This design was run with modified .lib files in place of the original ASAP7 PDK's. Gate delays, capacitances and power were changed (see the excerpt below), so these are not the results of the original ASAP7. The PDK's .lef, .gds and wire RC files are unchanged.

$ cat src/rtl/parking_billing_ctrl_pkg.sv
// Shared definitions for the parking billing controller and the per-car store.
package parking_billing_ctrl_pkg;

  localparam int TIME_W_DEF = 10;
  localparam int NUM_BAYS   = 3;

  // Sequencer states; IDLE is the only state in which requests are granted.
  typedef enum logic [2:0] {
    ST_IDLE,
    ST_ENT_WR,
    ST_EXT_RD,
    ST_EXT_CALC,
    ST_EXT_WR
  } state_t;

  // One-hot bay selects as seen by the store.
  localparam logic [NUM_BAYS-1:0] CAR1 = 3'b001;
  localparam logic [NUM_BAYS-1:0] CAR2 = 3'b010;
  localparam logic [NUM_BAYS-1:0] CAR3 = 3'b100;

  // Converts a one-hot bay select into a 0-based bay index.
  function automatic logic [1:0] onehot_to_idx(input logic [NUM_BAYS-1:0] oh);
    case (oh)
      CAR2:    return 2'd1;
      CAR3:    return 2'd2;
      default: return 2'd0;
    endcase
  endfunction

  // Fixed-priority pick: car1 beats car2 beats car3.
  function automatic logic [NUM_BAYS-1:0] pick_first(input logic [NUM_BAYS-1:0] v);
    if (v[0])      return CAR1;
    else if (v[1]) return CAR2;
    else if (v[2]) return CAR3;
    return '0;
  endfunction

endpackage

$ cat src/rtl/parking_billing_ctrl_fee_calc.sv
// Fee arithmetic: wrap-around parking duration times rate, saturated at a ceiling.
module parking_billing_ctrl_fee_calc #(
  parameter int RATE     = 2,
  parameter int TIME_W   = 10,
  parameter int MAX_COST = 1023
) (
  input  logic [TIME_W-1:0] t_exit,
  input  logic [TIME_W-1:0] t_entry,
  output logic [TIME_W-1:0] cost
);

  localparam int PROD_W = TIME_W + 4;
  localparam logic [PROD_W-1:0] RATE_W = PROD_W'(RATE);
  localparam logic [PROD_W-1:0] CEIL_W = PROD_W'(MAX_COST);

  logic [TIME_W-1:0] dur;
  logic [PROD_W-1:0] prod;

  // Subtraction at TIME_W bits wraps naturally when the tick counter rolled over.
  always_comb begin
    dur  = t_exit - t_entry;
    prod = PROD_W'(dur) * RATE_W;
    cost = (prod > CEIL_W) ? CEIL_W[TIME_W-1:0] : prod[TIME_W-1:0];
  end

endmodule

$ cat src/rtl/parking_billing_ctrl.sv
// Sequences entry/exit requests for three bays into store writes and fee reports.
module parking_billing_ctrl
  import parking_billing_ctrl_pkg::*;
#(
  parameter int RATE     = 2,
  parameter int TIME_W   = TIME_W_DEF,
  parameter int MAX_COST = 1023
) (
  input  logic                clk,
  input  logic                reset,
  input  logic [TIME_W-1:0]   time_now,
  input  logic [NUM_BAYS-1:0] entry_req,
  input  logic [NUM_BAYS-1:0] exit_req,
  input  logic [TIME_W-1:0]   entry_time_rd,
  output logic [NUM_BAYS-1:0] car_sel,
  output logic                write_entry,
  output logic                write_cost,
  output logic [TIME_W-1:0]   entry_time_wr,
  output logic [TIME_W-1:0]   cost_wr,
  output logic [NUM_BAYS-1:0] occupied,
  output logic                busy,
  output logic                fee_valid,
  output logic [TIME_W-1:0]   fee,
  output logic                req_err
);

  state_t              state_q, state_d;
  logic [NUM_BAYS-1:0] entry_pend_q, exit_pend_q;
  logic [NUM_BAYS-1:0] entry_clr, exit_clr;
  logic [NUM_BAYS-1:0] grant_oh;
  logic                grant_valid, grant_is_exit, grant_legal;
  logic [NUM_BAYS-1:0] car_sel_q, occupied_q;
  logic [TIME_W-1:0]   t_cap_q, entry_reg_q, cost_q, calc_cost;
  logic                req_err_q;

  // Arbitrate pending requests in IDLE and compute the next state.
  // NOTE: every variable gets a default first so no path leaves it unassigned (no latches).
  always_comb begin
    state_d       = state_q;
    grant_oh      = '0;
    grant_valid   = 1'b0;
    grant_is_exit = 1'b0;
    grant_legal   = 1'b0;
    entry_clr     = '0;
    exit_clr      = '0;

    if (state_q == ST_IDLE) begin
      if (|exit_pend_q) begin
        grant_valid   = 1'b1;
        grant_is_exit = 1'b1;
        grant_oh      = pick_first(exit_pend_q);
        grant_legal   = |(grant_oh & occupied_q);
        exit_clr      = grant_oh;
      end else if (|entry_pend_q) begin
        grant_valid   = 1'b1;
        grant_oh      = pick_first(entry_pend_q);
        grant_legal   = ~|(grant_oh & occupied_q);
        entry_clr     = grant_oh;
      end
    end

    case (state_q)
      ST_IDLE:     if (grant_valid && grant_legal)
                     state_d = grant_is_exit ? ST_EXT_RD : ST_ENT_WR;
      ST_ENT_WR:   state_d = ST_IDLE;
      ST_EXT_RD:   state_d = ST_EXT_CALC;
      ST_EXT_CALC: state_d = ST_EXT_WR;
      ST_EXT_WR:   state_d = ST_IDLE;
      default:     state_d = ST_IDLE;
    endcase
  end

  // State register.
  // NOTE: sequential state uses non-blocking assignments so all flops update together.
  always_ff @(posedge clk or negedge reset) begin
    if (!reset) state_q <= ST_IDLE;
    else        state_q <= state_d;
  end

  // Pending request capture; a grant clears its bit and swallows a same-cycle repeat.
  always_ff @(posedge clk or negedge reset) begin
    if (!reset) begin
      entry_pend_q <= '0;
      exit_pend_q  <= '0;
    end else begin
      entry_pend_q <= (entry_pend_q | entry_req) & ~entry_clr;
      exit_pend_q  <= (exit_pend_q  | exit_req)  & ~exit_clr;
    end
  end

  parking_billing_ctrl_fee_calc #(
    .RATE     (RATE),
    .TIME_W   (TIME_W),
    .MAX_COST (MAX_COST)
  ) u_fee_calc (
    .t_exit  (t_cap_q),
    .t_entry (entry_reg_q),
    .cost    (calc_cost)
  );

  // Datapath: latch bay and time at grant, read entry time, hold cost, track occupancy.
  // The cost register also drives the fee output, so the fee is already stable
  // during the fee_valid pulse and then holds until the next exit.
  always_ff @(posedge clk or negedge reset) begin
    if (!reset) begin
      car_sel_q   <= '0;
      t_cap_q     <= '0;
      entry_reg_q <= '0;
      cost_q      <= '0;
      occupied_q  <= '0;
      req_err_q   <= 1'b0;
    end else begin
      req_err_q <= grant_valid && !grant_legal;
      case (state_q)
        ST_IDLE: begin
          if (grant_valid && grant_legal) begin
            car_sel_q <= grant_oh;
            t_cap_q   <= time_now;
          end
        end
        ST_ENT_WR: begin
          occupied_q <= occupied_q | car_sel_q;
          car_sel_q  <= '0;
        end
        ST_EXT_RD:   entry_reg_q <= entry_time_rd;
        ST_EXT_CALC: cost_q      <= calc_cost;
        ST_EXT_WR: begin
          occupied_q <= occupied_q & ~car_sel_q;
          car_sel_q  <= '0;
        end
        default: ;
      endcase
    end
  end

  assign car_sel       = car_sel_q;
  assign write_entry   = (state_q == ST_ENT_WR);
  assign write_cost    = (state_q == ST_EXT_WR);
  assign fee_valid     = (state_q == ST_EXT_WR);
  assign entry_time_wr = t_cap_q;
  assign cost_wr       = cost_q;
  assign fee           = cost_q;
  assign occupied      = occupied_q;
  assign busy          = (state_q != ST_IDLE);
  assign req_err       = req_err_q;

endmodule

$ cat config.mk
export PLATFORM = asap7
export DESIGN_NAME = parking_billing_ctrl
export DESIGN_NICKNAME = d
export VERILOG_FILES = /design/src/rtl/parking_billing_ctrl_pkg.sv /design/src/rtl/parking_billing_ctrl_fee_calc.sv /design/src/rtl/parking_billing_ctrl.sv
export SDC_FILE = /design/constraint.sdc
export NUM_CORES = 1
export LEC_CHECK = 0
export BUFFER_PORTS_ARGS = -buffer_cell BUFx4_ASAP7_75t_R
export CAP_MARGIN = 5
export CORE_ASPECT_RATIO = 1.5
export CORE_MARGIN = 3
export CORE_UTILIZATION = 55
export CORNER = WC
export DETAILED_ROUTE_END_ITERATION = 7
export PLACE_DENSITY = 0.86
export SETUP_SLACK_MARGIN = 2.0
export SLEW_MARGIN = 20
export SYNTH_ARGS = -nofsm -noshare
export SYNTH_HDL_FRONTEND = slang
export SYNTH_SLANG_ARGS = --single-unit
export WC_NLDM_LIB_FILES = /design/modified/asap7sc7p5t_AO_RVT_SS_nldm_211120.lib /design/modified/asap7sc7p5t_INVBUF_RVT_SS_nldm_220122.lib /design/modified/asap7sc7p5t_OA_RVT_SS_nldm_211120.lib /design/modified/asap7sc7p5t_SIMPLE_RVT_SS_nldm_211120.lib /design/modified/asap7sc7p5t_SEQ_RVT_SS_nldm_220123.lib
$ cat constraint.sdc
# times in ps, capacitances in fF
create_clock -name clk -period 590 [get_ports clk]
set_input_delay 59 -clock clk [delete_from_list [all_inputs] [get_ports clk]]
set_output_delay 59 -clock clk [all_outputs]
set_load 2 [all_outputs]
$ cat asap7_excerpts/config.mk
# From asap7/config.mk (excerpt)
# The design's config.mk overrides what is set with ?=.
export DONT_USE_CELLS          = *x1p*_ASAP7* *xp*_ASAP7*
export DONT_USE_CELLS          += SDF* ICG*
export PLACE_DENSITY ?= 0.60
export MIN_ROUTING_LAYER       ?= M2
export MIN_CLK_ROUTING_LAYER   ?= M4
export MAX_ROUTING_LAYER       ?= M7
$ cat asap7_excerpts/tech.lef
# From asap7/lef/asap7_tech_1x_201209.lef (excerpt)
LAYER M1
  TYPE ROUTING ;
  DIRECTION VERTICAL ;
  PITCH 0.036 ;
  WIDTH 0.018 ;
END M1
LAYER M2
  TYPE ROUTING ;
  DIRECTION HORIZONTAL ;
  WIDTH 0.018 ;
  PITCH 0.045 0.036 ;
END M2
LAYER M3
  TYPE ROUTING ;
  DIRECTION VERTICAL ;
  PITCH 0.036 ;
  WIDTH 0.018 ;
END M3
LAYER M4
  TYPE ROUTING ;
  DIRECTION HORIZONTAL ;
  PITCH 0.048 ;
  WIDTH 0.024 ;
END M4
LAYER M5
  TYPE ROUTING ;
  DIRECTION VERTICAL ;
  PITCH 0.048 ;
  WIDTH 0.024 ;
END M5
LAYER M6
  TYPE ROUTING ;
  DIRECTION HORIZONTAL ;
  PITCH 0.064 ;
  WIDTH 0.032 ;
END M6
LAYER M7
  TYPE ROUTING ;
  DIRECTION VERTICAL ;
  PITCH 0.064 ;
  WIDTH 0.032 ;
  TYPE ROUTING ;
  DIRECTION VERTICAL ;
END M7
# From asap7/lef/asap7sc7p5t_28_R_1x_220121a.lef (excerpt)
SITE asap7sc7p5t
  CLASS CORE ;
  SIZE 0.054 BY 0.270 ;
END asap7sc7p5t
$ cat asap7_excerpts/setRC.tcl
# From asap7/setRC.tcl (excerpt)
# kohm/um and fF/um, for estimates until the routed wires are extracted.
set_layer_rc -layer M2 -resistance 4.62311E-02 -capacitance 1.84542E-01
set_layer_rc -layer M3 -resistance 3.63251E-02 -capacitance 1.53955E-01
set_layer_rc -layer M4 -resistance 2.03083E-02 -capacitance 1.89434E-01
set_layer_rc -layer M5 -resistance 1.93005E-02 -capacitance 1.71593E-01
set_layer_rc -layer M6 -resistance 1.18619E-02 -capacitance 1.76146E-01
set_layer_rc -layer M7 -resistance 1.25311E-02 -capacitance 1.47030E-01
set_wire_rc -signal -resistance 3.23151E-02 -capacitance 1.73323E-01
set_wire_rc -clock -resistance 5.13971E-02 -capacitance 1.44549E-01
$ cat asap7_excerpts/modified/cells.lib
/* modified .lib (not the original values) */
/* An excerpt, not the whole library; the values are the modified ones that the flow read. It holds,
   for a selection of cell families, the type with the most total area after synthesis of run 1. It
   also covers part of the worst setup path after synthesis of run 1. Some of that path's arcs have
   their delay table, with only the index points near the path's slews and loads. Of an arc's
   conditions, only those that set its delay on the path are kept. Further tables are examples, with
   their first few index points only. Units and nominal conditions, the same in each file, are given
   once. Everything else is left out. */
/* /design/modified/asap7sc7p5t_AO_RVT_SS_nldm_211120.lib (modified) */
library (asap7sc7p5t_AO_RVT_SS_nldm_211120) {
  delay_model : table_lookup;
  capacitive_load_unit (1,ff);
  leakage_power_unit : "1pW";
  time_unit : "1ps";
  voltage_unit : "1V";
  nom_voltage : 0.63;
  lu_table_template (delay_template_7x7_x1) {
    variable_1 : input_net_transition;
    variable_2 : total_output_net_capacitance;
  }
  cell (AO21x1_ASAP7_75t_R) {
    area : 0.08748;
    leakage_power () {
      value : 1579.61;
    }
    pin (Y) {
      direction : output;
      function : "(A1 * A2) + (B)";
    }
    pin (A1) {
      direction : input;
      capacitance : 0.550521;
      rise_capacitance : 0.550521;
      fall_capacitance : 0.542554;
    }
    pin (A2) {
      direction : input;
      capacitance : 0.56523;
      rise_capacitance : 0.564975;
      fall_capacitance : 0.56523;
    }
    pin (B) {
      direction : input;
      capacitance : 0.566181;
      rise_capacitance : 0.562115;
      fall_capacitance : 0.566181;
    }
  }
  cell (AOI22x1_ASAP7_75t_R) {
    area : 0.1458;
    pin (Y) {
      direction : output;
      function : "(!A1 * !B1) + (!A1 * !B2) + (!A2 * !B1) + (!A2 * !B2)";
      timing () {
        related_pin : "B2";
        timing_sense : negative_unate;
        timing_type : combinational;
        when : "(!A1 * A2 * B1)";
        cell_rise (delay_template_7x7_x1) {
          index_1 ("20, 40");
          index_2 ("0.72, 1.44");
          values ( \
            "17.3893, 21.2576", \
            "20.8462, 25.1246" \
          );
        }
      }
    }
    pin (A1) {
      direction : input;
      capacitance : 1.05679;
      rise_capacitance : 1.05679;
      fall_capacitance : 1.04279;
    }
    pin (A2) {
      direction : input;
      capacitance : 1.20064;
      rise_capacitance : 1.20064;
      fall_capacitance : 1.20015;
    }
    pin (B1) {
      direction : input;
      capacitance : 0.964207;
      rise_capacitance : 0.964207;
      fall_capacitance : 0.961128;
    }
    pin (B2) {
      direction : input;
      capacitance : 1.11103;
      rise_capacitance : 1.10075;
      fall_capacitance : 1.11103;
    }
  }
}
/* /design/modified/asap7sc7p5t_INVBUF_RVT_SS_nldm_220122.lib (modified) */
library (asap7sc7p5t_INVBUF_RVT_SS_nldm_211120) {
  lu_table_template (delay_template_7x7_x1) {
    variable_1 : input_net_transition;
    variable_2 : total_output_net_capacitance;
  }
  power_lut_template (power_template_7x7_x1) {
    variable_1 : input_transition_time;
    variable_2 : total_output_net_capacitance;
  }
  cell (BUFx2_ASAP7_75t_R) {
    area : 0.0729;
    leakage_power () {
      value : 1150.4;
    }
    pin (Y) {
      direction : output;
      function : "A";
      timing () {
        related_pin : "A";
        timing_sense : positive_unate;
        timing_type : combinational;
        cell_rise (delay_template_7x7_x1) {
          index_1 ("5, 10, 20");
          index_2 ("1.44, 2.88, 5.76");
          values ( \
            "19.2816, 23.4668, 31.0987", \
            "20.7803, 24.9842, 32.5376", \
            "23.6186, 27.7846, 35.4235" \
          );
        }
      }
      internal_power () {
        related_pin : "A";
        rise_power (power_template_7x7_x1) {
          index_1 ("5, 10, 20");
          index_2 ("1.44, 2.88, 5.76");
          values ( \
            "0.0958538, 0.10022, 0.103636", \
            "0.0945287, 0.0987483, 0.102201", \
            "0.0916132, 0.0951888, 0.0988344" \
          );
        }
      }
    }
    pin (A) {
      direction : input;
      capacitance : 0.41533;
      rise_capacitance : 0.41533;
      fall_capacitance : 0.415227;
    }
  }
  cell (INVx1_ASAP7_75t_R) {
    area : 0.04374;
    leakage_power () {
      value : 657.657;
    }
    pin (Y) {
      direction : output;
      function : "!A";
      timing () {
        related_pin : "A";
        timing_sense : negative_unate;
        timing_type : combinational;
        cell_fall (delay_template_7x7_x1) {
          index_1 ("40, 80, 160");
          index_2 ("0.72, 1.44, 2.88, 5.76, 11.52");
          values ( \
            "16.3462, 21.4155, 29.051, 41.744, 67.0018", \
            "22.0444, 29.352, 40.0653, 55.823, 81.3164", \
            "29.8309, 39.9215, 54.6841, 77.0517, 109.013" \
          );
        }
      }
    }
    pin (A) {
      direction : input;
      capacitance : 0.463013;
      rise_capacitance : 0.463013;
      fall_capacitance : 0.46249;
    }
  }
}
/* /design/modified/asap7sc7p5t_OA_RVT_SS_nldm_211120.lib (modified) */
library (asap7sc7p5t_OA_RVT_SS_nldm_211120) {
  lu_table_template (delay_template_7x7_x1) {
    variable_1 : input_net_transition;
    variable_2 : total_output_net_capacitance;
  }
  power_lut_template (power_template_7x7_x1) {
    variable_1 : input_transition_time;
    variable_2 : total_output_net_capacitance;
  }
  cell (OA211x2_ASAP7_75t_R) {
    area : 0.11664;
    pin (Y) {
      direction : output;
      function : "(A1 * B * C) + (A2 * B * C)";
      timing () {
        related_pin : "B";
        timing_sense : positive_unate;
        timing_type : combinational;
        when : "(A1 * A2 * C)";
        cell_fall (delay_template_7x7_x1) {
          index_1 ("5, 10, 20");
          index_2 ("1.44, 2.88");
          values ( \
            "57.9429, 64.7717", \
            "59.8058, 66.6536", \
            "63.3287, 70.1736" \
          );
        }
      }
    }
    pin (A1) {
      direction : input;
      capacitance : 0.36654;
      rise_capacitance : 0.364544;
      fall_capacitance : 0.36654;
    }
    pin (A2) {
      direction : input;
      capacitance : 0.389936;
      rise_capacitance : 0.389936;
      fall_capacitance : 0.389572;
    }
    pin (B) {
      direction : input;
      capacitance : 0.295603;
      rise_capacitance : 0.295603;
      fall_capacitance : 0.291547;
    }
    pin (C) {
      direction : input;
      capacitance : 0.303876;
      rise_capacitance : 0.303876;
      fall_capacitance : 0.298298;
    }
  }
  cell (OA21x2_ASAP7_75t_R) {
    area : 0.10206;
    leakage_power () {
      value : 1547.32;
    }
    pin (Y) {
      direction : output;
      function : "(A1 * B) + (A2 * B)";
      internal_power () {
        related_pin : "B";
        when : "(!A1 * A2)";
        rise_power (power_template_7x7_x1) {
          index_1 ("5, 10");
          index_2 ("1.44, 2.88, 5.76");
          values ( \
            "0.125265, 0.130768, 0.135895", \
            "0.123512, 0.128821, 0.134037" \
          );
        }
      }
    }
    pin (A1) {
      direction : input;
      capacitance : 0.415534;
      rise_capacitance : 0.411748;
      fall_capacitance : 0.415534;
    }
    pin (A2) {
      direction : input;
      capacitance : 0.439768;
      rise_capacitance : 0.439768;
      fall_capacitance : 0.439137;
    }
    pin (B) {
      direction : input;
      capacitance : 0.430602;
      rise_capacitance : 0.430602;
      fall_capacitance : 0.425693;
    }
  }
}
/* /design/modified/asap7sc7p5t_SIMPLE_RVT_SS_nldm_211120.lib (modified) */
library (asap7sc7p5t_SIMPLE_RVT_SS_nldm_211120) {
  lu_table_template (delay_template_7x7_x1) {
    variable_1 : input_net_transition;
    variable_2 : total_output_net_capacitance;
  }
  cell (AND3x1_ASAP7_75t_R) {
    area : 0.08748;
    leakage_power () {
      value : 1372.1;
    }
    pin (Y) {
      direction : output;
      function : "(A * B * C)";
      timing () {
        related_pin : "A";
        timing_sense : positive_unate;
        timing_type : combinational;
        cell_rise (delay_template_7x7_x1) {
          index_1 ("5, 10");
          index_2 ("0.72, 1.44");
          values ( \
            "31.0685, 36.7203", \
            "32.2412, 37.8597" \
          );
        }
      }
    }
    pin (A) {
      direction : input;
      capacitance : 0.565128;
      rise_capacitance : 0.563457;
      fall_capacitance : 0.565128;
    }
    pin (B) {
      direction : input;
      capacitance : 0.526467;
      rise_capacitance : 0.526467;
      fall_capacitance : 0.517044;
    }
    pin (C) {
      direction : input;
      capacitance : 0.525653;
      rise_capacitance : 0.525653;
      fall_capacitance : 0.514409;
    }
  }
  cell (FAx1_ASAP7_75t_R) {
    area : 0.20412;
    pin (CON) {
      direction : output;
      function : "(!A * !B) + (!A * !CI) + (!B * !CI)";
      timing () {
        related_pin : "CI";
        timing_sense : negative_unate;
        timing_type : combinational;
        when : "(!A * B)";
        cell_rise (delay_template_7x7_x1) {
          index_1 ("20, 40, 80");
          index_2 ("0.72, 1.44, 2.88");
          values ( \
            "46.0986, 59.8127, 86.6776", \
            "54.949, 68.4583, 95.5961", \
            "70.5587, 86.6049, 113.453" \
          );
        }
      }
    }
    pin (SN) {
      direction : output;
      function : "(A * B * !CI) + (A * !B * CI) + (!A * B * CI) + (!A * !B * !CI)";
    }
    pin (A) {
      direction : input;
      capacitance : 1.34514;
      rise_capacitance : 1.34514;
      fall_capacitance : 1.3425;
    }
    pin (B) {
      direction : input;
      capacitance : 1.47182;
      rise_capacitance : 1.471;
      fall_capacitance : 1.47182;
    }
    pin (CI) {
      direction : input;
      capacitance : 1.11688;
      rise_capacitance : 1.1132;
      fall_capacitance : 1.11688;
    }
  }
  cell (MAJx2_ASAP7_75t_R) {
    area : 0.13122;
    leakage_power () {
      value : 2959.72;
    }
    pin (Y) {
      direction : output;
      function : "(A * B) + (A * C) + (B * C)";
    }
    pin (A) {
      direction : input;
      capacitance : 0.444704;
      rise_capacitance : 0.444475;
      fall_capacitance : 0.444704;
    }
    pin (B) {
      direction : input;
      capacitance : 0.836984;
      rise_capacitance : 0.830264;
      fall_capacitance : 0.836984;
    }
    pin (C) {
      direction : input;
      capacitance : 0.706097;
      rise_capacitance : 0.706097;
      fall_capacitance : 0.704731;
    }
  }
  cell (NAND2x1_ASAP7_75t_R) {
    area : 0.08748;
    leakage_power () {
      value : 805.721;
    }
    pin (Y) {
      direction : output;
      function : "(!A) + (!B)";
      timing () {
        related_pin : "A";
        timing_sense : negative_unate;
        timing_type : combinational;
        cell_rise (delay_template_7x7_x1) {
          index_1 ("5, 10, 20");
          index_2 ("0.72, 1.44");
          values ( \
            "13.2847, 17.497", \
            "14.7439, 18.9924", \
            "17.8835, 22.1063" \
          );
        }
      }
    }
    pin (A) {
      direction : input;
      capacitance : 0.712172;
      rise_capacitance : 0.712172;
      fall_capacitance : 0.687163;
    }
    pin (B) {
      direction : input;
      capacitance : 0.711822;
      rise_capacitance : 0.711751;
      fall_capacitance : 0.711822;
    }
  }
  cell (NOR2x1_ASAP7_75t_R) {
    area : 0.08748;
    leakage_power () {
      value : 1420.16;
    }
    pin (Y) {
      direction : output;
      function : "(!A * !B)";
      timing () {
        related_pin : "A";
        timing_sense : negative_unate;
        timing_type : combinational;
        cell_rise (delay_template_7x7_x1) {
          index_1 ("5, 10");
          index_2 ("0.72, 1.44, 2.88");
          values ( \
            "16.5942, 22.1278, 33.0743", \
            "18.5364, 24.1111, 35.1025" \
          );
        }
      }
    }
    pin (A) {
      direction : input;
      capacitance : 0.723958;
      rise_capacitance : 0.703081;
      fall_capacitance : 0.723958;
    }
    pin (B) {
      direction : input;
      capacitance : 0.735854;
      rise_capacitance : 0.735854;
      fall_capacitance : 0.734527;
    }
  }
  cell (OR4x1_ASAP7_75t_R) {
    area : 0.10206;
    leakage_power () {
      value : 671.418;
    }
    pin (Y) {
      direction : output;
      function : "(A) + (B) + (C) + (D)";
    }
    pin (A) {
      direction : input;
      capacitance : 0.565068;
      rise_capacitance : 0.565068;
      fall_capacitance : 0.562193;
    }
    pin (B) {
      direction : input;
      capacitance : 0.520078;
      rise_capacitance : 0.513551;
      fall_capacitance : 0.520078;
    }
    pin (C) {
      direction : input;
      capacitance : 0.51597;
      rise_capacitance : 0.507906;
      fall_capacitance : 0.51597;
    }
    pin (D) {
      direction : input;
      capacitance : 0.535445;
      rise_capacitance : 0.525597;
      fall_capacitance : 0.535445;
    }
  }
  cell (OR5x1_ASAP7_75t_R) {
    area : 0.11664;
    pin (Y) {
      direction : output;
      function : "(A) + (B) + (C) + (D) + (E)";
      timing () {
        related_pin : "A";
        timing_sense : positive_unate;
        timing_type : combinational;
        cell_fall (delay_template_7x7_x1) {
          index_1 ("20, 40");
          index_2 ("0.72, 1.44, 2.88");
          values ( \
            "74.1881, 82.8286, 96.5077", \
            "79.3018, 87.9211, 101.577" \
          );
        }
      }
    }
    pin (A) {
      direction : input;
      capacitance : 0.492719;
      rise_capacitance : 0.492719;
      fall_capacitance : 0.490596;
    }
    pin (B) {
      direction : input;
      capacitance : 0.443434;
      rise_capacitance : 0.437073;
      fall_capacitance : 0.443434;
    }
    pin (C) {
      direction : input;
      capacitance : 0.441858;
      rise_capacitance : 0.433578;
      fall_capacitance : 0.441858;
    }
    pin (D) {
      direction : input;
      capacitance : 0.443163;
      rise_capacitance : 0.43341;
      fall_capacitance : 0.443163;
    }
    pin (E) {
      direction : input;
      capacitance : 0.481103;
      rise_capacitance : 0.470341;
      fall_capacitance : 0.481103;
    }
  }
  cell (TIEHIx1_ASAP7_75t_R) {
    area : 0.04374;
    leakage_power () {
      value : 0.58683;
    }
    pin (H) {
      direction : output;
      function : "1";
    }
  }
  cell (XNOR2x2_ASAP7_75t_R) {
    area : 0.16038;
    leakage_power () {
      value : 2689.57;
    }
    pin (Y) {
      direction : output;
      function : "(A * B) + (!A * !B)";
      timing () {
        related_pin : "A";
        timing_sense : positive_unate;
        timing_type : combinational;
        when : "B";
        cell_rise (delay_template_7x7_x1) {
          index_1 ("5, 10, 20");
          index_2 ("1.44, 2.88");
          values ( \
            "40.6046, 48.0982", \
            "42.2898, 49.786", \
            "45.611, 53.0935" \
          );
        }
      }
    }
    pin (A) {
      direction : input;
      capacitance : 0.712731;
      rise_capacitance : 0.712088;
      fall_capacitance : 0.712731;
    }
    pin (B) {
      direction : input;
      capacitance : 0.678445;
      rise_capacitance : 0.678445;
      fall_capacitance : 0.611182;
    }
  }
}
/* /design/modified/asap7sc7p5t_SEQ_RVT_SS_nldm_220123.lib (modified) */
library (asap7sc7p5t_SEQ_RVT_SS_nldm_220123) {
  lu_table_template (delay_template_7x7) {
    variable_1 : input_net_transition;
    variable_2 : total_output_net_capacitance;
  }
  power_lut_template (passive_power_template_7x1) {
    variable_1 : input_transition_time;
  }
  cell (DFFASRHQNx1_ASAP7_75t_R) {
    area : 0.37908;
    leakage_power () {
      value : 2642.9;
    }
    pin (QN) {
      direction : output;
      function : "IQN";
      timing () {
        related_pin : "CLK";
        timing_sense : non_unate;
        timing_type : rising_edge;
        cell_rise (delay_template_7x7) {
          index_1 ("5, 10");
          index_2 ("1.44, 2.88");
          values ( \
            "91.8961, 106.727", \
            "93.9385, 108.765" \
          );
        }
      }
    }
    pin (CLK) {
      direction : input;
      capacitance : 0.390584;
      rise_capacitance : 0.390584;
      fall_capacitance : 0.390056;
      internal_power () {
        when : "(!D * !RESETN * !SETN * !QN)";
        rise_power (passive_power_template_7x1) {
          index_1 ("5, 10");
          values ( \
            "0.14222, 0.141166" \
          );
        }
      }
    }
    pin (D) {
      direction : input;
      capacitance : 0.47503;
      rise_capacitance : 0.47503;
      fall_capacitance : 0.469524;
    }
    pin (RESETN) {
      direction : input;
      capacitance : 0.633622;
      rise_capacitance : 0.633622;
      fall_capacitance : 0.630959;
    }
    pin (SETN) {
      direction : input;
      capacitance : 0.923769;
      rise_capacitance : 0.923769;
      fall_capacitance : 0.92331;
    }
    ff (IQN,IQNN) {
      clear : "!SETN";
      clocked_on : "CLK";
      next_state : "!D";
      preset : "!RESETN";
    }
  }
}
The following results are with the modified .lib, not the original.
; The excerpt's cells in the synthesized netlist of run 1
[synth_cell_usage]
columns = cell, n, area_um2
row1 = DFFASRHQNx1, 46, 17.438
row2 = BUFx2, 32, 2.333
row3 = OA21x2, 20, 2.041
row4 = NAND2x1, 23, 2.012
row5 = INVx1, 44, 1.925
row6 = XNOR2x2, 11, 1.764
row7 = AO21x1, 20, 1.750
row8 = AOI22x1, 11, 1.604
row9 = NOR2x1, 15, 1.312
row10 = OA211x2, 6, 0.700
row11 = AND3x1, 7, 0.612
row12 = MAJx2, 4, 0.525
row13 = OR4x1, 5, 0.510
row14 = FAx1, 1, 0.204
row15 = OR5x1, 1, 0.117
row16 = TIEHIx1, 1, 0.044
row17 = other types (24), 51, 5.788
row18 = all cells, 298, 40.678

; Slew, load and delay along the worst setup path after synthesis of run 1
; No wires, ideal clock.
[synth_path_start]
kind = register to register
launch_clk_at_ps = 0.0
[synth_arcs]
columns = cell, pins, edges, in_slew_ps, fanout, load_cap_fF, cell_delay_ps
row1 = DFFASRHQNx1, CLK to QN, rise to rise, 0.0, 3, 1.85, 94.1
row2 = INVx1, A to Y, rise to fall, 52.3, 3, 3.40, 34.9
row3 = OR2x2, B to Y, fall to fall, 40.2, 1, 1.12, 53.6
row4 = FAx1, CI to CON, fall to rise, 21.1, 1, 0.46, 41.7
row5 = INVx1, A to Y, rise to fall, 86.9, 2, 1.42, 30.0
row6 = MAJx2, C to Y, fall to fall, 31.8, 2, 1.18, 68.8
row7 = AO221x1, B2 to Y, fall to fall, 27.7, 2, 0.98, 40.3
row8 = OA211x2, B to Y, fall to fall, 18.1, 1, 0.49, 58.2
row9 = OR5x1, A to Y, fall to fall, 21.6, 1, 1.11, 79.3
row10 = AOI22x1, B2 to Y, fall to rise, 37.3, 1, 0.48, 18.9
[synth_path_end]
arrival_ps = 519.8
required_time_ps = 548.5
setup_slack_ps = 28.7

The following results are with the modified .lib, not the original.
==> results.py, run 1 <==
metrics = {
    "synthesis": {
        "ys_types": 40,
        "synth_compound_gate_area_share": 0.2061,
        "syn-instance-count": 298,
        "synth-simple-area-share": 0.1556,
        "synth_xor_area_frac": 0.06022,
        "yosysSeqAreaShare": 0.4287,
        "ys_ff_latch": 46,
        "synth.avg_cell_area_sq_um": 0.1365,
        "synth_comb_area_leader": "compound AO/OA/AOI/OAI gates",
        "synth_adder_area_share": 0.01792,
        "yosysWarnings": 1,
        "syn_area_sq_um": 40.68,
    },
    "setup_path": {
        "reg2reg_slack_ps": 35,
        "reg2reg_from": "entry_time_wr[0]$_DFFE_PN0P_",
        "worstRegToRegCells": 9,
        "path_buf_inv": 2,
        "slowest_stage": "DFFASRHQNx1",
        "r2r-end": "cost_wr[9]$_DFFE_PN0P_",
        "cp.arrival_ps": 587,
        "crit_family": "simple AND/OR/NAND/NOR gates",
        "cp_common_cell": "INVx1",
        "required_ps": 621,
        "path_max_fanout": 3,
        "crit_path_start_kind": "flop",
        "worstSetupPathType": "reg2reg",
        "path_cells": "INVx1 > OR2x2 > FAx1 > INVx1 > MAJx2 > AO221x1 > OA211x2 > OR5x1 > AOI22x1",
        "cp-end-kind": "flop",
        "cpPeakStageDelay_ps": 101,
    },
    "clocking": {
        "insertion_delay_ps": 62,
        "clk_pin_slew_ps": 45,
        "cts.sinks": 46,
        "postCtsHoldBufs": 1,
        "cts_setup_buffers": 0,
        "htree_levels": 2,
        "cts_made_buffers": 5,
        "post_cts_resized": 0,
        "clockBufferDepth": 2,
        "cts-root-buf": "BUFx2",
        "cts_tree": "built",
    },
    "die": {
        "fp-row-count": 38,
        "start_util": 0.5692,
        "die_h_microns": 16.53,
        "io_pins": 69,
        "die_w_microns": 13.02,
        "core_sq_um": 71.47,
        "fp.dieArea_sq_um": 215.3,
    },
    "place": {
        "place_hpwl_microns": 724.6,
        "pre_cts_slack_ps": 37.42,
        "io_buffers": 68,
        "placed_cells": 454,
        "gp_congestion": 0.5431,
    },
    "layout": {
        "syn2layout_area_growth_pct": 23.48,
        "layout.nets": 417,
        "n_antenna_cell": 0,
        "n_fill_cell": 360,
        "final_core_util": 0.7028,
        "final_common_cell": "BUFx4",
        "layout-drive-gt1-share": 0.3686,
        "stdcell_count": 464,
        "mostFrequentLayoutCells": "68 x BUFx4, 46 x DFFASRHQNx1, 46 x TIEHIx1, 44 x INVx1, 23 x NAND2x1",
    },
    "global_route": {
        "grt_max_degree": 47,
        "grt.total_usage": 0.04837,
        "grt_overflow": 0,
        "grt_pass1_wl_mm": 1.329,
        "grt_pass1_vias": 2719,
    },
    "sta": {
        "fin_ws_ps": 34.65,
        "finClkSkew_ps": 6.234,
        "setup_viol": 0,
        "timing.final.crit_period_ps": 555.3,
        "finalMaxSlewViolations": 0,
        "slew_headroom": 0.4611,
        "period_share": 0.9413,
        "max_freq_mhz": 1801,
        "fin_tns_setup_ps": 0,
        "rsz0062_at_grt": "no",
        "hold_viol": 0,
        "worstMarginPinSlew_ps": 172.4,
    },
    "run_status": {
        "status": "finished clean",
    },
    "pwr": {
        "powerDensity_nw_per_um2": 8672,
        "p_leak_nw": 351.5,
        "vdd_drop_max_v": 0.002200,
    },
    "drt": {
        "wl_per_cell_microns": 1.849,
        "ant_nets": 0,
        "drt-initial-drc-count": 77,
        "drt-total-wl_microns": 858,
        "remaining_drc_errors": 0,
        "routed_via_density": 5.998,
        "firstDrtPassIters": 4,
        "num_vias": 2783,
    },
    "min_path": {
        "worst_hold_path_type": "in2reg",
        "whs_endpoint": "entry_reg_q[2]$_DFFE_PN0P_",
        "min_from": "entry_time_rd[2]",
        "min_path_cells": 2,
    },
    "run": {
        "cap_viol_max_count": 0,
    },
}
-- per-stage QoR --
step / total power, mW / instance area (sq um) / hold WS, ps
after floorplan: 0.3614 / 42.65 / 27.93
after global placement: 0.4036 / 49.30 / 80.89
after detailed placement: 0.4089 / 49.30 / 79.95
after CTS: 0.4366 / 49.94 / 12.18
after global routing: 0.4598 / 50.23 / 7.994
final: 0.4356 / 50.23 / 13.57
-- cells in the mapped netlist --
master | number | area, sq um
FAx1 | 1 | 0.2041
OA31x2 | 1 | 0.2187
BUFx4f | 1 | 0.1166
XNOR2x2 | 11 | 1.764
AND4x1 | 4 | 0.4082
DFFASRHQNx1 | 46 | 17.44
INVx3 | 1 | 0.07290
XOR2x1 | 2 | 0.3499
AOI211x1 | 1 | 0.1750
OR2x2 | 5 | 0.4374
AO32x1 | 1 | 0.1166
NAND3x1 | 1 | 0.1604
NOR2x1 | 15 | 1.312
AO21x1 | 20 | 1.750
AO221x1 | 2 | 0.2916
AO211x2 | 1 | 0.2333
INVx5 | 1 | 0.1021
XNOR2x1 | 1 | 0.1750
AO22x1 | 2 | 0.2624
NAND2x1 | 23 | 2.012
XOR2x2 | 1 | 0.1604
INVx1 | 44 | 1.925
OR3x1 | 4 | 0.3499
NAND2x2 | 1 | 0.1458
AND2x2 | 3 | 0.2624
BUFx6f | 1 | 0.1458
MAJx2 | 4 | 0.5249
BUFx3 | 3 | 0.2624
AND3x1 | 7 | 0.6124
AOI22x1 | 11 | 1.604
INVx2 | 6 | 0.3499
BUFx2 | 32 | 2.333
OAI22x1 | 2 | 0.2916
OA211x2 | 6 | 0.6998
OAI21x1 | 2 | 0.2333
TIEHIx1 | 1 | 0.04374
AOI21x1 | 4 | 0.4666
OA21x2 | 20 | 2.041
OR4x1 | 5 | 0.5103
OR5x1 | 1 | 0.1166
-- worst max-delay path by stage --
stage	start	to	slack [ps]	cells after the start
floorplan	entry_time_wr[0]$_DFFE_PN0P_	cost_wr[9]$_DFFE_PN0P_	29	9
global placement	entry_time_wr[0]$_DFFE_PN0P_	cost_wr[9]$_DFFE_PN0P_	44	9
detailed placement	entry_time_wr[0]$_DFFE_PN0P_	cost_wr[9]$_DFFE_PN0P_	37	9
CTS	entry_time_wr[0]$_DFFE_PN0P_	cost_wr[9]$_DFFE_PN0P_	33	9
global route	entry_time_wr[0]$_DFFE_PN0P_	cost_wr[9]$_DFFE_PN0P_	14	10
finish	entry_time_wr[0]$_DFFE_PN0P_	cost_wr[9]$_DFFE_PN0P_	35	9
-- state kept, by name (all words and copies together) (netlist names) --
signal / flops
car_sel: 3
cost_wr: 10
entry_pend_q: 3
entry_reg_q: 10
entry_time_wr: 10
exit_pend_q: 3
occupied: 3
req_err: 1
state_q: 3
-- routing by layer --
| layer | vias to the layer above | track usage | routed length, microns |
|---|---|---|---|
| M1 | 1069 | - | - |
| M2 | 1520 | 0.07828 | 248 |
| M3 | 152 | 0.09710 | 414 |
| M4 | 42 | 0.03223 | 119 |
| M5 | 0 | 0.03042 | 76 |
| M6 | 0 | 0 | 0 |
| M7 | - | 0 | 0 |
-- report_power, final --
group	switching, mW	internal, mW
combinational	0.147	0.150
clock	0.0205	0.00716
sequential	0.0315	0.0788
-- layout make-up --
type	count	area, sq um	area share
flip-flops and latches	46	17.44	0.3472
well taps	76	2.216	0.04412
multi-input cells	162	17.89	0.3562
repair buffers	75	7.655	0.1524
inverters	52	2.449	0.04877
clock buffers	6	0.4811	0.009579
clock inverters	1	0.08748	0.001742
tie cells	46	2.012	0.04006
-- cell families after synthesis --
kind of cell             count (synthesis)
buffers and inverters                   89
AO/OA/AOI/OAI                           73
AND/OR/NAND/NOR                         69
flip-flops                              46
XOR/XNOR                                15
adder cells (fa/ha/maj)                  5
other                                    1
(Power assumes the default switching activity.)
==> run 2, diff against run 1 <==
- CORE_UTILIZATION: 55 -> 60
- PLACE_DENSITY: 0.86 -> 0.89
- clock period: 590 -> 680 ps (I/O delays scaled with it)
The following results are with the modified .lib, not the original.
==> run 2 against run 1 <==
Combinational power shrank 15%. Sequential cell count is the same. Sequential share of layout area grew 0.29 points. Critical path depth is the same. Cell area shrank 0.84%. Cell count shrank 1.5%. Critical path type unchanged. Die area shrank 4.9%.
==> results.py, run 2 (synthesized netlist as in run 1, its figures left out) <==
metrics = {
    "run_status": {
        "status": "finished clean",
    },
    "pwr": {
        "powerDensity_nw_per_um2": 7545,
        "p_comb_frac": 0.672,
        "p_int_uw": 202.7,
        "p_total_uw": 375.8,
        "p_leak_nw": 349.1,
        "p_clk_frac": 0.065,
        "p_seq_frac": 0.263,
        "power_switching_uw": 172.7,
        "vdd_drop_max_v": 0.001859,
        "swShare": 0.4595,
    },
    "sta": {
        "whs_ps": 5.054,
        "slew_headroom": 0.4569,
        "worstMarginPinSlew_ps": 173.8,
        "finalMaxSlewViolations": 0,
        "timing.final.crit_period_ps": 576.6,
        "rsz0062_at_grt": "no",
        "period_share": 0.8479,
        "hold_viol": 0,
        "fin_ws_ps": 103.4,
        "max_freq_mhz": 1734,
        "fin_tns_setup_ps": 0,
        "finClkSkew_ps": 6.667,
        "setup_viol": 0,
    },
    "drt": {
        "highest_layer": "M5",
        "drt-total-wl_microns": 857,
        "num_vias": 2695,
        "remaining_drc_errors": 0,
        "firstDrtPassIters": 4,
        "wl_per_cell_microns": 1.875,
        "wl_m4_microns": 117,
        "dr_wl_m3_microns": 421,
        "ant_nets": 0,
        "routed_via_density": 5.897,
        "drt-initial-drc-count": 56,
        "wl_m2_microns": 257,
    },
    "global_route": {
        "grt_max_degree": 47,
        "grt_pass1_vias": 2630,
        "grt_pass1_wl_mm": 1.348,
        "grt.total_usage": 0.05076,
        "grt_overflow": 0,
    },
    "place": {
        "gp_congestion": 0.5356,
        "io_buffers": 68,
        "pre_cts_slack_ps": 110.4,
        "placed_cells": 447,
        "place_hpwl_microns": 712.5,
        "dpl-instance-area_sq_um": 48.92,
    },
    "run": {
        "cap_viol_max_count": 0,
    },
    "setup_path": {
        "required_ps": 713,
        "path_max_fanout": 3,
        "cp-end-kind": "flop",
        "crit_path_start_kind": "flop",
        "cp.arrival_ps": 609,
        "worstRegToRegCells": 9,
        "worstSetupPathType": "reg2reg",
    },
    "die": {
        "io_pins": 69,
        "die_w_microns": 12.72,
        "start_util": 0.6250,
        "fp.dieArea_sq_um": 204.6,
        "die_h_microns": 16.08,
        "core_sq_um": 65.09,
        "fp-row-count": 36,
    },
    "clocking": {
        "htree_levels": 2,
        "cts.sinks": 46,
        "cts_made_buffers": 5,
        "post_cts_resized": 0,
        "clockBufferDepth": 2,
        "cts-root-buf": "BUFx2",
        "clk_pin_slew_ps": 49,
        "insertion_delay_ps": 62,
        "cts_tree": "built",
        "postCtsHoldBufs": 0,
        "cts_setup_buffers": 0,
    },
    "layout": {
        "layout.nets": 413,
        "layout-drive-gt1-share": 0.3636,
        "n_antenna_cell": 0,
        "final_common_cell": "BUFx4",
        "n_fill_cell": 322,
        "syn2layout_area_growth_pct": 22.44,
        "final_core_util": 0.7652,
        "stdcell_count": 457,
        "postLayoutCellArea_sq_um": 49.81,
        "mostFrequentLayoutCells": "68 x BUFx4, 46 x DFFASRHQNx1, 46 x TIEHIx1, 44 x INVx1, 23 x NAND2x1",
    },
    "min_path": {
        "worst_hold_path_type": "in2async",
    },
}
run 2: cell count changes in the layout (fill, tap and decap cells not counted), sizes merged:
cell	previous run	this run
BUF	81	76
INV	53	55
run 2: path summary, 6_finish.rpt:
check | startpoint | end | slack [ps]
hold / removal | reset | cost_wr[7]$_DFFE_PN0P_ | 5
hold reg to reg | cost_wr[6]$_DFFE_PN0P_ | cost_wr[6]$_DFFE_PN0P_ | 84
max in group asynchronous | reset | entry_time_wr[9]$_DFFE_PN0P_ | 629
setup / recovery | entry_time_wr[0]$_DFFE_PN0P_ | cost_wr[9]$_DFFE_PN0P_ | 103
setup reg to reg | entry_time_wr[0]$_DFFE_PN0P_ | cost_wr[9]$_DFFE_PN0P_ | 103
min in group clk | entry_time_rd[6] | entry_reg_q[6]$_DFFE_PN0P_ | 20
run 2: layout make-up:
type | instances | area, sq um | area share
clock buffers | 5 | 0.3645 | 0.007318
tie cells | 46 | 2.012 | 0.04040
flip-flops and latches | 46 | 17.44 | 0.3501
well taps | 72 | 2.100 | 0.04215
clock inverters | 3 | 0.2333 | 0.004684
multi-input cells | 162 | 17.89 | 0.3592
repair buffers | 71 | 7.319 | 0.1470
inverters | 52 | 2.449 | 0.04918
run 2: power groups by stage:
stage	registers, mW	logic (mW)	clock network (mW)
floorplan	0.0920	0.222	0
global placement	0.0993	0.248	0
detailed placement	0.100	0.252	0
CTS	0.0989	0.252	0.0251
global route	0.101	0.269	0.0266
finish	0.0990	0.252	0.0244
run 2: per-layer routing:
layer | vias to the layer above | track usage
M7 | - | 0
M4 | 35 | 0.03736
M2 | 1455 | 0.08481
M3 | 143 | 0.1033
M5 | 0 | 0.02390
M6 | 0 | 0
M1 | 1062 | -
run 2: critical path, stage by stage, from the launching register on:
cell and delay [ps]:
DFFASRHQNx1 116, INVx1 29, OR2x2 51, FAx1 42
INVx1 31, MAJx2 71, AO221x1 43, OA211x2 61
OR5x1 82, AOI22x1 21
==> run 3, diff against run 2 <==
- CORE_UTILIZATION: 60 -> 55
- PLACE_DENSITY: 0.89 -> 0.83
- clock period: 680 -> 550 ps (I/O delays scaled with it)
The following results are with the modified .lib, not the original.
==> run 3 against run 2 <==
Worst setup slack worse by 100 ps. Sequential cell count stayed put. Hold slack worse by 1.6 ps. Global-route usage is 0.13 points lower. Power is 26% higher. Combinational power is 28% higher. Clock skew is 0.77 ps lower. Clock-buffer cell count is 1 higher. Clock power is 34% higher. Highest routed layer unchanged.
==> results.py, run 3 (synthesized netlist as in run 1, its figures left out) <==
metrics = {
    "clocking": {
        "cts.sinks": 46,
        "cts_tree": "built",
        "htree_levels": 2,
        "cts_made_buffers": 5,
        "cts-root-buf": "BUFx2",
        "clockBufferDepth": 2,
        "clk_pin_slew_ps": 50,
        "insertion_delay_ps": 64,
    },
    "sta": {
        "setup_viol": 0,
        "timing.final.crit_period_ps": 547.2,
        "max_freq_mhz": 1828,
        "rsz0062_at_grt": "yes",
        "hold_viol": 0,
        "finClkSkew_ps": 5.895,
        "finalMaxSlewViolations": 0,
        "period_share": 0.9948,
        "fin_tns_setup_ps": 0,
        "slew_headroom": 0.4546,
        "worstMarginPinSlew_ps": 174.5,
    },
    "run": {
        "cap_viol_max_count": 0,
    },
    "layout": {
        "n_antenna_cell": 0,
        "final_common_cell": "BUFx4",
        "layout-drive-gt1-share": 0.3823,
        "mostFrequentLayoutCells": "68 x BUFx4, 46 x DFFASRHQNx1, 46 x TIEHIx1, 43 x INVx1, 23 x NAND2x1",
        "syn2layout_area_growth_pct": 24.95,
        "layout.nets": 423,
        "final_core_util": 0.7111,
    },
    "die": {
        "die_w_microns": 13.02,
        "fp-row-count": 38,
        "start_util": 0.5692,
        "fp.dieArea_sq_um": 215.3,
        "io_pins": 69,
        "core_sq_um": 71.47,
        "die_h_microns": 16.53,
    },
    "setup_path": {
        "r2r-end": "cost_wr[9]$_DFFE_PN0P_",
        "worstRegToRegCells": 9,
        "reg2reg_slack_ps": 3,
        "path_cells": "INVx2 > OR2x2 > FAx1 > INVx1 > MAJx2 > AO221x1 > OA211x2 > OR5x1 > AOI22x1",
        "slowest_stage": "DFFASRHQNx1",
        "cp-end-kind": "flop",
        "crit_path_start_kind": "flop",
        "path_max_fanout": 2,
        "reg2reg_from": "entry_time_wr[0]$_DFFE_PN0P_",
        "cp.arrival_ps": 581,
        "required_ps": 584,
        "worstSetupPathType": "reg2reg",
        "cpPeakStageDelay_ps": 109,
    },
    "global_route": {
        "grt_overflow": 0,
        "grt_pass1_vias": 2669,
        "grt_max_degree": 47,
        "grt_pass1_wl_mm": 1.348,
        "grt.total_usage": 0.04945,
    },
    "run_status": {
        "status": "finished clean",
    },
    "drt": {
        "routed_via_density": 5.949,
        "firstDrtPassIters": 4,
        "drt-total-wl_microns": 886,
        "drt-initial-drc-count": 80,
        "remaining_drc_errors": 0,
        "num_vias": 2802,
        "ant_nets": 0,
        "wl_per_cell_microns": 1.881,
    },
    "pwr": {
        "powerDensity_nw_per_um2": 9347,
        "p_total_uw": 475.1,
        "vdd_drop_max_v": 0.002346,
        "p_leak_nw": 357.9,
    },
    "place": {
        "gp_congestion": 0.5391,
        "io_buffers": 68,
        "place_hpwl_microns": 741,
    },
    "min_path": {
        "worst_hold_path_type": "in2async",
    },
}
## run 3: what timing repair did
action / CTS / global route
resized for setup: 0 / 0
endpoints found under the setup margin: 1 / 1
setup buffers: 1 / 1
hold buffers: 1 / 2
endpoints found under the hold margin: 46 / 2
## run 3: worst max-delay path by stage
stage / startpoint / endpoint / slack (ps) / cells past startpoint
5_1_grt: entry_time_wr[0]$_DFFE_PN0P_ / cost_wr[9]$_DFFE_PN0P_ / -12 / 9
4_1_cts: entry_time_wr[0]$_DFFE_PN0P_ / cost_wr[9]$_DFFE_PN0P_ / 3 / 9
2_1_floorplan: entry_time_wr[0]$_DFFE_PN0P_ / cost_wr[9]$_DFFE_PN0P_ / -2 / 9
6_report: entry_time_wr[0]$_DFFE_PN0P_ / cost_wr[9]$_DFFE_PN0P_ / 3 / 9
3_3_place_gp: entry_time_wr[0]$_DFFE_PN0P_ / cost_wr[9]$_DFFE_PN0P_ / 13 / 9
3_5_place_dp: entry_time_wr[0]$_DFFE_PN0P_ / cost_wr[9]$_DFFE_PN0P_ / 4 / 9
## run 3: layout make-up
cell class	instances	area, sq um
clock buffer	6	0.4811
inverter	52	2.464
tie	46	2.012
tap	76	2.216
fill	379	20.65
clock inverter	2	0.1750
multi-input combinational	162	17.89
sequential	46	17.44
timing repair buffer	81	8.150
## run 3: critical path: cells and delay by family, from the launching register on
family,cells,cell delay [ps]
fa+ha+maj,2,113
compound gates,3,124
buf+inv,2,45
flops,1,109
simple gates,2,126
## run 3: power breakdown
part	leakage, nW	switching (mW)	internal (mW)	total [mW]
registers	77.8	0.0349	0.0845	0.120
logic	273	0.158	0.164	0.323
clock network	6.66	0.0243	0.00845	0.0328
## run 3: layer usage
metal  track usage  share of wire  routed length (microns)  up-vias
M2         0.07976           0.29                      258     1523
M4         0.03429           0.13                      119       39
M7               0              0                        0        -
M6               0              0                        0        0
M1               -              -                        -     1082
M5         0.02715          0.073                       65        0
M3          0.1014           0.50                      442      158
## run 3: stage by stage
step	worst slack [ps]	instances	instance area, sq um	hold WS (ps)
5_1_grt	-11.67	471	50.83	0.1595
3_3_place_gp	13.36	456	49.48	76.64
6_report	2.839	471	50.83	3.443
3_5_place_dp	3.916	456	49.48	76.64
4_1_cts	3.312	466	50.30	5.393
2_1_floorplan	-2.064	343	42.66	23.93
